<file path="config.mk">
export PLATFORM = asap7
export DESIGN_NAME = cam_capture_ctrl
export DESIGN_NICKNAME = d
export VERILOG_FILES = /design/src/rtl/cam_capture_ctrl.sv
export SDC_FILE = /design/constraint.sdc
export NUM_CORES = 1
export LEC_CHECK = 0
export BUFFER_PORTS_ARGS = -buffer_cell BUFx2_ASAP7_75t_R
export CORE_MARGIN = 1
export CORE_UTILIZATION = 51
export CORNER = WC
export CTS_CLUSTER_SIZE = 30
export DETAILED_ROUTE_END_ITERATION = 8
export PLACE_DENSITY = 0.72
export RECOVER_POWER = 100
export SYNTH_ARGS = -nofsm -noshare
export SYNTH_HDL_FRONTEND = slang
export SYNTH_SLANG_ARGS = --single-unit
</file>
<file path="constraint.sdc">
# times in ps, capacitances in fF
create_clock -name clk -period 1380 [get_ports clk]
set_clock_uncertainty 20 [all_clocks]
set_input_delay 138 -clock clk [delete_from_list [all_inputs] [get_ports clk]]
set_output_delay 138 -clock clk [all_outputs]
set_load 2 [all_outputs]
</file>
<file path="src/rtl/cam_capture_ctrl.sv">
// Camera capture controller: sequences camera power-up, then on request stores one
// frame of RGB565 pixels (two bytes each) from an asynchronous camera bus into a frame buffer.
module cam_capture_ctrl #(
  parameter int H_ACTIVE   = 160,
  parameter int V_ACTIVE   = 120,
  parameter int PWR_CYCLES = 1000,
  parameter int ADDR_W     = 15
) (
  input  logic              clk,
  input  logic              rst,
  input  logic              start,
  output logic              busy,
  output logic              done,
  output logic              err,
  input  logic              Vsync,
  input  logic              Href,
  input  logic              Pclk,
  input  logic [7:0]        Imagen,
  output logic              Xclk,
  output logic              Reset,
  output logic              PWDN,
  output logic              wr_en,
  output logic [ADDR_W-1:0] wr_addr,
  output logic [15:0]       wr_data
);

  localparam int CNT_W = (PWR_CYCLES > 1) ? $clog2(PWR_CYCLES) : 1;
  localparam int COL_W = $clog2(H_ACTIVE + 1);
  localparam logic [CNT_W-1:0]  CNT_LAST  = CNT_W'(PWR_CYCLES - 1);
  localparam logic [COL_W-1:0]  COL_END   = COL_W'(H_ACTIVE);
  localparam logic [ADDR_W:0]   FRAME_END = (ADDR_W + 1)'(H_ACTIVE * V_ACTIVE);

  typedef enum logic [2:0] {
    S_PWR_DOWN,
    S_CAM_RST,
    S_SETTLE,
    S_IDLE,
    S_WAIT_VS,
    S_CAPTURE,
    S_DONE
  } state_t;

  state_t           state, state_d;
  logic [CNT_W-1:0] cnt;

  // Synchronized camera bus plus one-cycle-old copies for edge detection
  logic [1:0] vs_sync, hr_sync, pc_sync;
  logic [7:0] img_d1, img_d2;
  logic       vs_q, hr_q, pc_q;
  logic       vs_s, hr_s, pc_s;
  logic       vs_rise, vs_fall, hr_fall, pc_event;

  // Capture datapath; the address keeps one extra bit so a frame that exactly
  // fills the address space still saturates instead of wrapping.
  logic             phase;
  logic [COL_W-1:0] col;
  logic [7:0]       hi_byte;
  logic [ADDR_W:0]  addr_q;
  logic [ADDR_W:0]  addr_eff;
  logic             byte_ok, addr_ok, col_ok;

  // NOTE: sequential state always uses non-blocking (<=) so every flop samples
  // pre-edge values; blocking here would make the 2-FF chain collapse into one.
  always_ff @(posedge clk or negedge rst) begin
    if (!rst) begin
      vs_sync <= '0;
      hr_sync <= '0;
      pc_sync <= '0;
      img_d1  <= '0;
      img_d2  <= '0;
      vs_q    <= 1'b0;
      hr_q    <= 1'b0;
      pc_q    <= 1'b0;
    end else begin
      vs_sync <= {vs_sync[0], Vsync};
      hr_sync <= {hr_sync[0], Href};
      pc_sync <= {pc_sync[0], Pclk};
      img_d1  <= Imagen;
      img_d2  <= img_d1;
      vs_q    <= vs_sync[1];
      hr_q    <= hr_sync[1];
      pc_q    <= pc_sync[1];
    end
  end

  assign vs_s     = vs_sync[1];
  assign hr_s     = hr_sync[1];
  assign pc_s     = pc_sync[1];
  assign vs_rise  = vs_s & ~vs_q;
  assign vs_fall  = ~vs_s & vs_q;
  assign hr_fall  = ~hr_s & hr_q;
  assign pc_event = pc_s & ~pc_q;

  always_ff @(posedge clk or negedge rst) begin
    if (!rst) Xclk <= 1'b0;
    else      Xclk <= ~Xclk;
  end

  // State register; the phase counter restarts on every state change
  always_ff @(posedge clk or negedge rst) begin
    if (!rst) begin
      state <= S_PWR_DOWN;
      cnt   <= '0;
    end else begin
      state <= state_d;
      if ((state inside {S_PWR_DOWN, S_CAM_RST, S_SETTLE}) && (state_d == state))
        cnt <= cnt + CNT_W'(1);
      else
        cnt <= '0;
    end
  end

  // NOTE: every always_comb output gets a default first; a missed branch then
  // holds the default instead of inferring a latch.
  always_comb begin
    state_d = state;
    PWDN    = 1'b0;
    Reset   = 1'b1;
    busy    = 1'b1;
    done    = 1'b0;
    case (state)
      S_PWR_DOWN: begin
        PWDN  = 1'b1;
        Reset = 1'b0;
        if (cnt == CNT_LAST) state_d = S_CAM_RST;
      end
      S_CAM_RST: begin
        Reset = 1'b0;
        if (cnt == CNT_LAST) state_d = S_SETTLE;
      end
      S_SETTLE:  if (cnt == CNT_LAST) state_d = S_IDLE;
      S_IDLE: begin
        busy = 1'b0;
        if (start) state_d = S_WAIT_VS;
      end
      S_WAIT_VS: if (vs_fall) state_d = S_CAPTURE;
      S_CAPTURE: if (vs_rise) state_d = S_DONE;
      S_DONE: begin
        done    = 1'b1;
        state_d = S_IDLE;
      end
      default: state_d = S_PWR_DOWN;
    endcase
  end

  // A frame-ending Vsync edge wins over a coincident byte
  assign byte_ok  = (state == S_CAPTURE) && !vs_rise && pc_event && hr_s;
  assign addr_ok  = addr_q < FRAME_END;
  assign col_ok   = col < COL_END;
  assign addr_eff = addr_q + {{ADDR_W{1'b0}}, wr_en};
  assign wr_addr  = addr_q[ADDR_W-1:0];

  always_ff @(posedge clk or negedge rst) begin
    if (!rst) begin
      phase   <= 1'b0;
      col     <= '0;
      hi_byte <= '0;
      addr_q  <= '0;
      wr_en   <= 1'b0;
      wr_data <= '0;
      err     <= 1'b0;
    end else begin
      wr_en <= 1'b0;
      // Address advances the cycle after the write so wr_addr matches wr_en
      if (wr_en) addr_q <= addr_q + (ADDR_W + 1)'(1);

      if (state == S_IDLE && start) begin
        err    <= 1'b0;
        addr_q <= '0;
      end

      if (state == S_WAIT_VS && vs_fall) begin
        phase <= 1'b0;
        col   <= '0;
      end

      if (state == S_CAPTURE) begin
        if (vs_rise) begin
          if (addr_eff != FRAME_END) err <= 1'b1;
        end else if (hr_fall) begin
          phase <= 1'b0;
          col   <= '0;
          if (phase) err <= 1'b1;
        end else if (byte_ok) begin
          if (!phase) begin
            hi_byte <= img_d2;
            phase   <= 1'b1;
          end else begin
            phase <= 1'b0;
            if (col_ok) col <= col + COL_W'(1);
            if (col_ok && addr_ok) begin
              wr_en   <= 1'b1;
              wr_data <= {hi_byte, img_d2};
            end else begin
              err <= 1'b1;
            end
          end
        end
      end
    end
  end

endmodule

</file>
==> results of run 1 <==
==> worst paths after layout <==
kind | from | cells past startpoint | slack [ps] | to
max in group asynchronous | rst | 2 | 989 | addr_q[2]
min reg2reg | img_d1[3] | 1 | 46 | img_d2[3]
min in group asynchronous | rst | 1 | 93 | img_d1[3]
max reg2reg | state[2] | 5 | 743 | wr_data[1]
max | state[2] | 5 | 743 | wr_data[1]
min | Imagen[1] | 1 | 16 | img_d1[1]
==> cells by family (layout without fill, tap and decap cells) <==
family / count (synthesis) / after routing / synth area share
buffers and inverters: 93 / 130 / 0.08200
XOR/XNOR: 9 / 9 / 0.02356
other: 1 / 90 / 0.0007069
flip-flops: 90 / 90 / 0.5514
AND/OR/NAND/NOR: 144 / 144 / 0.2151
AO/OA/AOI/OAI: 69 / 69 / 0.1272
==> area by class of cell <==
class                   count  area, um^2
clock inverters             5      0.7582
fillers                   649       46.80
multi-input cells         222       22.64
tie cells                  90       3.937
clock buffers              11       1.298
inverters                  62       2.712
well taps                  80       2.333
repair buffers             52       3.791
flip-flops and latches     90       34.12
==> layer usage <==
metal | wire length, um | vias to the layer above
M1 | - | 1465
M2 | 364 | 2084
M3 | 490 | 198
M4 | 90 | 39
M5 | 36 | 0
M6 | 0 | 0
M7 | 0 | -
==> through the flow <==
step / hold WS [ps] / util / instances / setup slack, ps
after global routing: 6.364 / 0.6047 / 612 / 714.0
after global placement: 47.47 / 0.5876 / 596 / 764.1
after CTS: 13.72 / 0.6049 / 612 / 743.2
after floorplan: 47.23 / - / 495 / 920.1
final: 16.07 / 0.6047 / 612 / 743.0
after detailed placement: 47.93 / 0.5876 / 596 / 747.1
==> sequential cells by signal, summed over array words and instances, names as in the netlist <==
signal / flops
wr_data: 16
phase: 1
pc_sync: 2
addr_q: 16
wr_en: 1
vs_sync: 2
img_d2: 8
hr_q: 1
err: 1
hr_sync: 2
vs_q: 1
hi_byte: 8
col: 8
img_d1: 8
cnt: 10
pc_q: 1
Xclk: 1
state: 3
==> critical path, stage by stage, from the launching register on <==
cell and delay (ps):
DFFASRHQNx1 138, INVx1 62, AND3x1 66, AND4x1 140, NAND2x1 132, AOI21x1 37
==> placed cells by master, fill, tap and decap left out, drive strengths merged <==
master and count:
XNOR2 6, AOI21 25, NOR2 21, AND3 39, AO222 1, OA21 12
CKINVDC 1, AOI211 2, NAND2 17, NOR3 3, OR3 13, AO21 14
OR4 6, OR2 8, AND5 3, AO32 1, AND2 24, OR5 6
OA211 4, OA31 2, AND4 4, TIEHI 90, AO221 1, XOR2 3
INV 66, BUF 63, DFFASRHQN 90, OAI21 7
==> where the power goes <==
| group | internal, mW | switching, mW | total [mW] | leakage [nW] |
|---|---|---|---|---|
| clock | 0.0156 | 0.0217 | 0.0373 | 31.8 |
| sequential | 0.0391 | 0.000481 | 0.0398 | 189 |
| combinational | 0.000691 | 0.00307 | 0.00432 | 555 |
| total | 0.0554 | 0.0253 | 0.0814 | 777 |
==> summary.txt, run 1 <==
Drt
  – Routed wire per std cell: 1.605 um
  – Detail Route Antenna Nets: 0
  – Total Wirelength: 982 um
  – 1st-iter DRT viols: 79
  – Drt drc: 0
  – Vias: 3786
  – Drt pass-1 iters: 2
  – Post-DR vias/cell: 6.186

Pwr
  – Leakage: 776.7 nW
  – Peak VDD IR: 674.0 uV
  – Pwr per Cell Area: 1137 mW/mm^2
  – Total power: 81.42 uW

Outcome
  – Failing checks: slew limit
  – Status: finished, violations left

STA
  – Count of final max-slew check failures: 54
  – Crit path time final: 637.0 ps
  – TNS Setup: 0 ps
  – Max Freq: 1570 MHz
  – Final Hold Vio Count: 0
  – Relative slew slack: -0.08282
  – Unrepaired setup endpoints after global routing: false
  – Tightest Pin Transition: 346.5 ps
  – Tcrit/Tclk final: 0.4616
  – Endpoints failing setup: 0

Synth
  – Synth cell count leaders: DFFASRHQNx1, INVx1, AND3x1, BUFx2, AOI21x1
  – Yosys top cell by area: DFFASRHQNx1
  – Synth Flop Type: DFFASRHQNx1
  – Yosys warnings: 1
  – Synth async-reset ratio: 1.000
  – Post-Syn Area: 61.88 um^2
  – Mean Syn Cell Area: 0.1524 um^2
  – Post-synth top area share: 0.5514
  – Mapped Cells: 406
  – Synth area leaders: DFFASRHQNx1, AND3x1, AOI21x1, INVx1, AND2x2
  – Yosys reg bits: 90
  – Yosys cell types: 33
  – Most common cell in the netlist: DFFASRHQNx1
  – Register area share after synthesis: 0.5514

Die
  – Starting density of the core: 0.5227
  – Core area: 118.4 um^2
  – Width of the chip: 13.01 um
  – IO Count: 52
  – DIE HEIGHT: 13.01 um
  – Cell Rows: 40
  – Die ar.: 169.4 um^2

Placed design
  – DP Wirelength: 721.2 um
  – Placed cell areas: 69.56 um^2
  – PortBufs: 51
  – Gpl congestion: 0.5191

Global route
  – GRT busiest layer: M2
  – Vias in the first global route: 3563
  – Largest net degree at the start of global routing: 54
  – GRT M3 Usage: 0.1505
  – First-pass GRT wire length: 1673 um
  – Grt total ovfl: 0
  – M2 Track Usage GR: 0.1761
  – Global Route M4 Usage: 0.02178
  – GRT Total Usage: 0.07636

Final layout
  – Design Area, Final: 71.59 um^2
  – Ant. Diodes: 0
  – Synth-to-Final Area Change: 15.69%
  – Fin nets: 541
  – Layout cell share with drive strength beyond 1: 0.2425

CTS
  – CTS Buf Count: 9
  – Worst-path clk slew: 43 ps
  – Hold bufs inserted after CTS: 0
  – Worst-skew pair later-pin latency: 95 ps
  – Cts repair resizes: 0
  – Longest Clk Path Bufs: 2
  – CTS tree: built
  – CTS sink count: 90
  – CTS root buffer: BUFx4
  – CTS H-tree depth: 3
  – Total setup buffers inserted after CTS: 0

Min path
  – Hold/Removal Path Class: primary input to register

Setup path
  – Crit path max fanout: 21
  – WP data arrival: 677 ps
  – Crit end category: register
  – Crit path kind: register to register
  – Worst path required time: 1420 ps
  – Critical Path Start Type: register

Run
  – Number of max-cap violations: 0
Power figures use the tool's default switching activity.
==> inputs of run 2 (changes only) <==
--- a/config.mk
+++ b/config.mk
@@ -5,13 +5,14 @@
 export SDC_FILE = /design/constraint.sdc
 export NUM_CORES = 1
 export LEC_CHECK = 0
+export ABC_AREA = 1
 export BUFFER_PORTS_ARGS = -buffer_cell BUFx2_ASAP7_75t_R
 export CORE_MARGIN = 1
 export CORE_UTILIZATION = 51
 export CORNER = WC
 export CTS_CLUSTER_SIZE = 30
 export DETAILED_ROUTE_END_ITERATION = 8
-export PLACE_DENSITY = 0.72
+export PLACE_DENSITY = 0.75
 export RECOVER_POWER = 100
 export SYNTH_ARGS = -nofsm -noshare
 export SYNTH_HDL_FRONTEND = slang
==> constraint.sdc (replaced) <==
# times in ps, capacitances in fF
create_clock -name clk -period 520 [get_ports clk]
set_clock_uncertainty 20 [all_clocks]
set_input_delay 52 -clock clk [delete_from_list [all_inputs] [get_ports clk]]
set_output_delay 52 -clock clk [all_outputs]
set_load 2 [all_outputs]
==> run 2 against run 1 <==
The run still ends with slew limit unresolved. Sequential cell count stayed put. Power rose to 4.6 times the previous value. Core utilization is 2.9 points higher.
==> summary.txt, run 2 <==
Setup path
  – Crit end category: register
  – Worst path required time: 567 ps (-854 ps)
  – Critical Path Start Type: register
  – Crit-path max cell delay: 100 ps (-41 ps)
  – Worst path depth: 11 (+6)
  – WP data arrival: 552 ps (-126 ps)
  – Crit-path cells: INVx2 > NAND2x2 > NOR2x2 > AND2x4 > NAND2x2 > NOR2x2 > NAND2x2 > NOR2x2 > BUFx10 > NAND2x1 > OA21x2
  – Crit path kind: register to register
  – CP max stage cell: DFFASRHQNx1
  – Crit-path leading delay family: simple AND/OR/NAND/NOR gates
  – R2R depth: 11 (+6)
  – CP bufs+invs: 2 (+1)
  – Crit path max fanout: 32 (+52%)

Synth
  – Yosys warnings: 1 (unchanged)
  – Synth Flop Type: DFFASRHQNx1
  – Yosys cell types: 31 (-6.1%)
  – Yosys reg bits: 90 (unchanged)
  – Mean Syn Cell Area: 0.1472 um^2 (-3.4%)
  – Post-Syn Area: 64.75 um^2 (+4.6%)
  – Post-synth top area share: 0.5269 (-0.02446)
  – Synth cell count leaders: DFFASRHQNx1, INVx1, NAND2x1, NOR2x1, OAI21x1
  – Most common cell in the netlist: DFFASRHQNx1
  – Synth async-reset ratio: 1.000 (unchanged)
  – Mapped Cells: 440 (+8.4%)
  – Yosys top cell by area: DFFASRHQNx1
  – Register area share after synthesis: 0.5269 (-0.02446)
  – Synth area leaders: DFFASRHQNx1, NAND2x1, NOR2x1, INVx1, OAI21x1

STA
  – Max Freq: 1980 MHz (+26%)
  – TNS Setup: 0 ps (unchanged)
  – Final Hold Vio Count: 0 (unchanged)
  – Hold Slack: 9.119 ps (-6.955 ps)
  – Tcrit/Tclk final: 0.9712 (+0.5096)
  – Unrepaired setup endpoints after global routing: false
  – Count of final max-slew check failures: 56 (+3.7%)
  – Worst Slack Setup Final: 14.97 ps (-728.0 ps)
  – Crit path time final: 505.0 ps (-132.0 ps)
  – Tightest Pin Transition: 379.9 ps (+33.39 ps)
  – Relative slew slack: -0.1872 (-0.1044)
  – Endpoints failing setup: 0 (unchanged)

Global route
  – GRT Total Usage: 0.07450 (-0.001867)
  – First-pass GRT wire length: 1723 um (+3.0%)
  – Largest net degree at the start of global routing: 56 (+3.7%)
  – Vias in the first global route: 3917 (+9.9%)
  – Grt total ovfl: 0 (unchanged)

Final layout
  – Commonest non-fill, non-tap cells in the layout: BUFx2, DFFASRHQNx1, TIEHIx1
  – Layout cell share with drive strength beyond 1: 0.2834 (+0.04093)
  – Fin nets: 630 (+16%)
  – Synth-to-Final Area Change: 21.59%
  – Non-filler cells, final: 703 (+15%)
  – Final core utilization: 0.6332 (+0.02853)
  – Ant. Diodes: 0 (unchanged)
  – Top Registers: addr_q x16, wr_data x16, cnt x10
  – Most common cell after layout, fill and taps aside: BUFx2

CTS
  – Worst-path clk slew: 41 ps (-3 ps)
  – CTS root buffer: BUFx4
  – CTS H-tree depth: 3 (unchanged)
  – CTS Buf Count: 9 (unchanged)
  – CTS tree: built
  – Longest Clk Path Bufs: 2 (unchanged)
  – Worst-skew pair later-pin latency: 95 ps (about the same)
  – CTS sink count: 90 (unchanged)

Outcome
  – Failing checks: slew limit
  – Status: finished, violations left

Pwr
  – Part of the power in combinational logic: 0.290 (+0.237)
  – P_int: 235.3 uW (+320%)
  – Clock Power Share: 0.269 (-0.189)
  – Peak VDD IR: 2532 uV (+280%)
  – Leakage: 809.5 nW (+4.2%)
  – Sequential share of power: 0.441 (-0.048)
  – P_sw: 134.5 uW (+430%)
  – Switch share: 0.3629 (+0.05276)
  – Pwr per Cell Area: 4707 mW/mm^2 (+310%)

Die
  – DIE HEIGHT: 13.27 um (+1.9%)
  – IO Count: 52 (unchanged)
  – Die ar.: 176.0 um^2 (+3.9%)
  – Starting density of the core: 0.5208 (-0.001904)
  – Core area: 124.3 um^2 (+5.0%)
  – Width of the chip: 13.27 um (+1.9%)
  – Cell Rows: 41 (+2.5%)

Drt
  – Vias: 4086 (+7.9%)
  – Drt drc: 0 (unchanged)
  – Detail Route Antenna Nets: 0 (unchanged)
  – Total Wirelength: 1011 um (+3.0%)
  – 1st-iter DRT viols: 100 (+27%)
  – Post-DR vias/cell: 5.812 (-6.0%)
  – Routed wire per std cell: 1.438 um (-10%)
  – Drt pass-1 iters: 4 (+2)

Run
  – Number of max-cap violations: 0 (unchanged)

Placed design
  – Pre-CTS setup slack: 9.265 ps (-737.8 ps)
  – DP Wirelength: 741.4 um (+2.8%)
  – Cells after DPL: 647 (+8.6%)
  – Gpl congestion: 0.5716 (+10%)
  – PortBufs: 51 (unchanged)

Min path
  – Hold/Removal Path Class: primary input to register
  – Hold depth: 4 (+3)
-- run 2: cell types whose count changed in the layout (fill, tap and decap cells not counted), sizes merged, moves of 16 or more --
cell,before,now
INV,66,82
NAND2,17,53
BUF,63,112
OAI21,7,28
AND3,39,19
NOR2,21,46
AOI21,25,6
-- run 2: worst register-to-register path, stage delays in order, from the launching register on --
cell         delay (ps)
DFFASRHQNx1         100
INVx2                30
NAND2x2              30
NOR2x2               27
AND2x4               43
NAND2x2              23
NOR2x2               28
NAND2x2              41
NOR2x2               22
BUFx10               51
NAND2x1              27
OA21x2               35
-- run 2: timing repair --
action / CTS / global route
setup buffers: 0 / 3
resized for setup: 0 / 2
endpoints found under the hold margin: 69 / 1
hold buffers: 36 / 1
endpoints found under the setup margin: 0 / 17
-- run 2: cells by family after synthesis --
logic type / synth area share
compound gates: 0.1227
xor+xnor: 0.03220
buf+inv: 0.08331
flops: 0.5269
other cells: 0.0006755
simple gates: 0.2342
-- run 2: through the flow --
| step | instance area [um^2] | total power [mW] |
|---|---|---|
| after global placement | 73.67 | 0.2689 |
| after floorplan | 68.64 | 0.2501 |
| after CTS | 78.37 | 0.3729 |
| final | 78.73 | 0.3706 |
| after detailed placement | 73.67 | 0.2706 |
| after global routing | 78.73 | 0.3860 |
-- run 2: per-layer routing --
metal / wire length, um / vias up / share of wire / global-route usage
M7: 0 / - / 0 / 0
M6: 1 / 0 / 0.00099 / 0
M5: 38 / 2 / 0.038 / 0.03217
M4: 58 / 40 / 0.057 / 0.02136
M3: 516 / 154 / 0.51 / 0.1508
M2: 396 / 2281 / 0.39 / 0.1627
M1: - / 1609 / - / -
-- run 2: layout make-up --
type / count / area, um^2
Inverter: 79 / 3.470
Sequential cell: 90 / 34.12
Fill cell: 662 / 45.61
Tap cell: 82 / 2.391
Timing Repair Buffer: 100 / 7.494
Clock buffer: 12 / 1.502
Multi-Input combinational cell: 246 / 25.25
Tie cell: 90 / 3.937
Clock inverter: 4 / 0.5686
-- run 2: power groups by stage --
| stage | combinational [mW] | clock [mW] | sequential (mW) |
|---|---|---|---|
| floorplan | 0.0849 | 0 | 0.165 |
| global placement | 0.102 | 0 | 0.167 |
| detailed placement | 0.104 | 0 | 0.167 |
| CTS | 0.108 | 0.102 | 0.164 |
| global route | 0.114 | 0.107 | 0.165 |
| finish | 0.107 | 0.0998 | 0.163 |
-- run 2: final timing paths --
kind                            startpoint  slack, ps    endpoint
max in group asynchronous              rst        184  hi_byte[3]
min in group asynchronous              rst         59  addr_q[11]
worst max register to register    state[2]         15  wr_data[6]
worst min-delay path             Imagen[3]          9   img_d1[3]
worst min register to register   img_d1[1]         43   img_d2[1]
worst max-delay path              state[2]         15  wr_data[6]
==> inputs of run 3 (changes only) <==
--- a/config.mk
+++ b/config.mk
@@ -7,12 +7,14 @@
 export LEC_CHECK = 0
 export ABC_AREA = 1
 export BUFFER_PORTS_ARGS = -buffer_cell BUFx2_ASAP7_75t_R
+export CELL_PAD_IN_SITES_DETAIL_PLACEMENT = 1
+export CELL_PAD_IN_SITES_GLOBAL_PLACEMENT = 1
 export CORE_MARGIN = 1
-export CORE_UTILIZATION = 51
+export CORE_UTILIZATION = 43
 export CORNER = WC
 export CTS_CLUSTER_SIZE = 30
 export DETAILED_ROUTE_END_ITERATION = 8
-export PLACE_DENSITY = 0.75
+export PLACE_DENSITY_LB_ADDON = 0.1
 export RECOVER_POWER = 100
 export SYNTH_ARGS = -nofsm -noshare
 export SYNTH_HDL_FRONTEND = slang
==> run 3 against run 2 <==
The flow still finishes with violations (slew limit). Maximum frequency decreased by 0.23%. Global-route usage decreased by 0.11 points. Core utilization decreased by 10 points. Sequential power about the same. First-iteration DRC count decreased by 3.0%. Combinational power increased by 5%. Largest power group unchanged. Critical path depth unchanged. Non-clock buffer count increased by 5. Final area about the same.
==> summary.txt, run 3 (synthesized netlist as in run 2, its figures left out) <==
Outcome
  – Status: finished, violations left
  – Failing checks: slew limit

STA
  – Count of final max-slew check failures: 59 (+5.4%)
  – Tcrit/Tclk final: 0.9735 (+0.002287)
  – Endpoints failing setup: 0 (unchanged)
  – Final Hold Vio Count: 0 (unchanged)
  – Relative slew slack: -0.2177 (-0.03048)
  – Tightest Pin Transition: 389.6 ps (+9.754 ps)
  – TNS Setup: 0 ps (unchanged)
  – Worst Slack Setup Final: 13.78 ps (-1.189 ps)
  – Max Freq: 1975 MHz (-0.23%)
  – Crit path time final: 506.2 ps (+1.189 ps)
  – Hold Slack: 8.485 ps (-0.6338 ps)

Setup path
  – CP bufs+invs: 2 (unchanged)
  – CP max stage cell: DFFASRHQNx1
  – Worst path depth: 11 (unchanged)
  – Worst Setup SP: state[2]
  – CP endpoint: wr_data[13]
  – Critical Path Start Type: register
  – R2r startpoint: state[2]
  – Crit-path max cell delay: 100 ps (about the same)
  – Crit-path cells: INVx2 > NAND2x2 > NOR2x2 > AND2x4 > NAND2x2 > NOR2x2 > NAND2x2 > NOR2x2 > BUFx6f > NAND2x1 > OA21x2
  – Crit path max fanout: 14 (-56%)
  – Crit-path leading delay family: simple AND/OR/NAND/NOR gates
  – Crit path kind: register to register
  – R2R depth: 11 (unchanged)
  – Reg-to-reg endpoint: wr_data[13]
  – Setup slack, reg-to-reg: 14 ps (about the same)
  – WP data arrival: 552 ps (about the same)
  – Crit end category: register
  – Worst path required time: 566 ps (about the same)

Global route
  – Largest net degree at the start of global routing: 59 (+5.4%)
  – Grt total ovfl: 0 (unchanged)
  – First-pass GRT wire length: 1943 um (+13%)
  – GRT Total Usage: 0.07342 (-0.001081)
  – Vias in the first global route: 4090 (+4.4%)

Drt
  – Drt drc: 0 (unchanged)
  – Routed wire per std cell: 1.651 um (+15%)
  – Detail Route Antenna Nets: 0 (unchanged)
  – Total Wirelength: 1177 um (+16%)
  – 1st-iter DRT viols: 97 (-3.0%)
  – Drt pass-1 iters: 3 (-1)
  – Vias: 4131 (+1.1%)
  – Post-DR vias/cell: 5.794 (-0.32%)

Placed design
  – PortBufs: 51 (unchanged)
  – DP Wirelength: 872.8 um (+18%)
  – Gpl congestion: 0.5372 (-6.0%)
  – Pre-CTS setup slack: 7.056 ps (-2.209 ps)
  – Cells after DPL: 664 (+2.6%)

CTS
  – Worst-path clk slew: 41 ps (about the same)
  – CTS sink count: 90 (unchanged)
  – CTS Buf Count: 9 (unchanged)
  – CTS root buffer: BUFx4
  – Longest Clk Path Bufs: 2 (unchanged)
  – CTS tree: built
  – Worst-skew pair later-pin latency: 96 ps (about the same)
  – CTS H-tree depth: 3 (unchanged)

Final layout
  – Register Area: 34.12 um^2 (unchanged)
  – Fin nets: 635 (+0.79%)
  – Multi-input logic area: 25.25 um^2 (unchanged)
  – Commonest non-fill, non-tap cells in the layout: BUFx2, DFFASRHQNx1, TIEHIx1
  – Non-filler cells, final: 713 (+1.4%)
  – Fillers: 1055 (+59%)
  – Top Registers: addr_q x16, wr_data x16, cnt x10
  – Ant. Diodes: 0 (unchanged)
  – Layout cell share with drive strength beyond 1: 0.2857 (+0.002300)
  – Synth-to-Final Area Change: 21.55% (about the same)
  – Most common cell after layout, fill and taps aside: BUFx2

Die
  – Die ar.: 203.7 um^2 (+16%)
  – DIE HEIGHT: 14.27 um (+7.6%)
  – IO Count: 52 (unchanged)
  – Core area: 148.3 um^2 (+19%)
  – Cell Rows: 45 (+9.8%)
  – Starting density of the core: 0.4367 (-0.08408)
  – Width of the chip: 14.27 um (+7.6%)

Pwr
  – Total power: 363.4 uW (-1.9%)
  – Peak VDD IR: 1949 uV (-23%)
  – Leakage: 810.6 nW (+0.14%)
  – Pwr per Cell Area: 4617 mW/mm^2 (-1.9%)

Min path
  – Hold/Removal Path Class: primary input to register

Run
  – Number of max-cap violations: 0 (unchanged)
[run 3: cell count changes in the layout (fill, tap and decap cells not counted), sizes merged]
cell / previous run / this run
CKINVDC: 1 / 0
BUF: 112 / 116
INV: 82 / 81
[run 3: worst min path at each step]
stage	from	endpoint	slack (ps)	cells past startpoint
floorplan	rst	Xclk	4	0
global route	Imagen[7]	img_d1[7]	3	4
global placement	Imagen[7]	img_d1[7]	39	1
CTS	rst	addr_q[11]	4	3
detailed placement	Imagen[7]	img_d1[7]	39	1
finish	Href	hr_sync[0]	8	4
[run 3: tightest hold or removal path, stage by stage]
cell and delay (ps):
BUFx2 23, BUFx2 26, BUFx2 26, BUFx2 27
[run 3: power by group]
part	internal (mW)	total [mW]	switching [mW]
clock network	0.0362	0.0881	0.0519
logic	0.0491	0.112	0.0624
registers	0.143	0.163	0.0200
total	0.228	0.363	0.134
[run 3: per-stage QoR]
| step | util | instance area, um^2 |
|---|---|---|
| after floorplan | - | 68.64 |
| after global placement | 0.5033 | 74.64 |
| after detailed placement | 0.5033 | 74.64 |
| after CTS | 0.5303 | 78.63 |
| after global routing | 0.5308 | 78.70 |
| final | 0.5308 | 78.70 |
[run 3: per-layer routing]
| layer | vias up | track usage | wire, um |
|---|---|---|---|
| M7 | - | 0 | 0 |
| M6 | 0 | 0 | 0 |
| M5 | 0 | 0.02371 | 35 |
| M4 | 38 | 0.02352 | 74 |
| M3 | 149 | 0.1443 | 586 |
| M2 | 2328 | 0.1684 | 481 |
| M1 | 1616 | - | - |
[run 3: repair_timing]
item / in CTS / in global routing
hold buffers: 35 / 0
setup buffers: 0 / 1
endpoints found under the hold margin: 43 / 0
gates resized for setup: 0 / 2
endpoints found under the setup margin: 0 / 18
[run 3: area by class of cell]
type | instances | area share
timing repair buffer | 105 | 0.09985
sequential | 90 | 0.4335
clock inverter | 2 | 0.002223
tap | 90 | 0.03335
inverter | 79 | 0.04409
tie | 90 | 0.05002
clock buffer | 11 | 0.01612
multi-input combinational | 246 | 0.3209
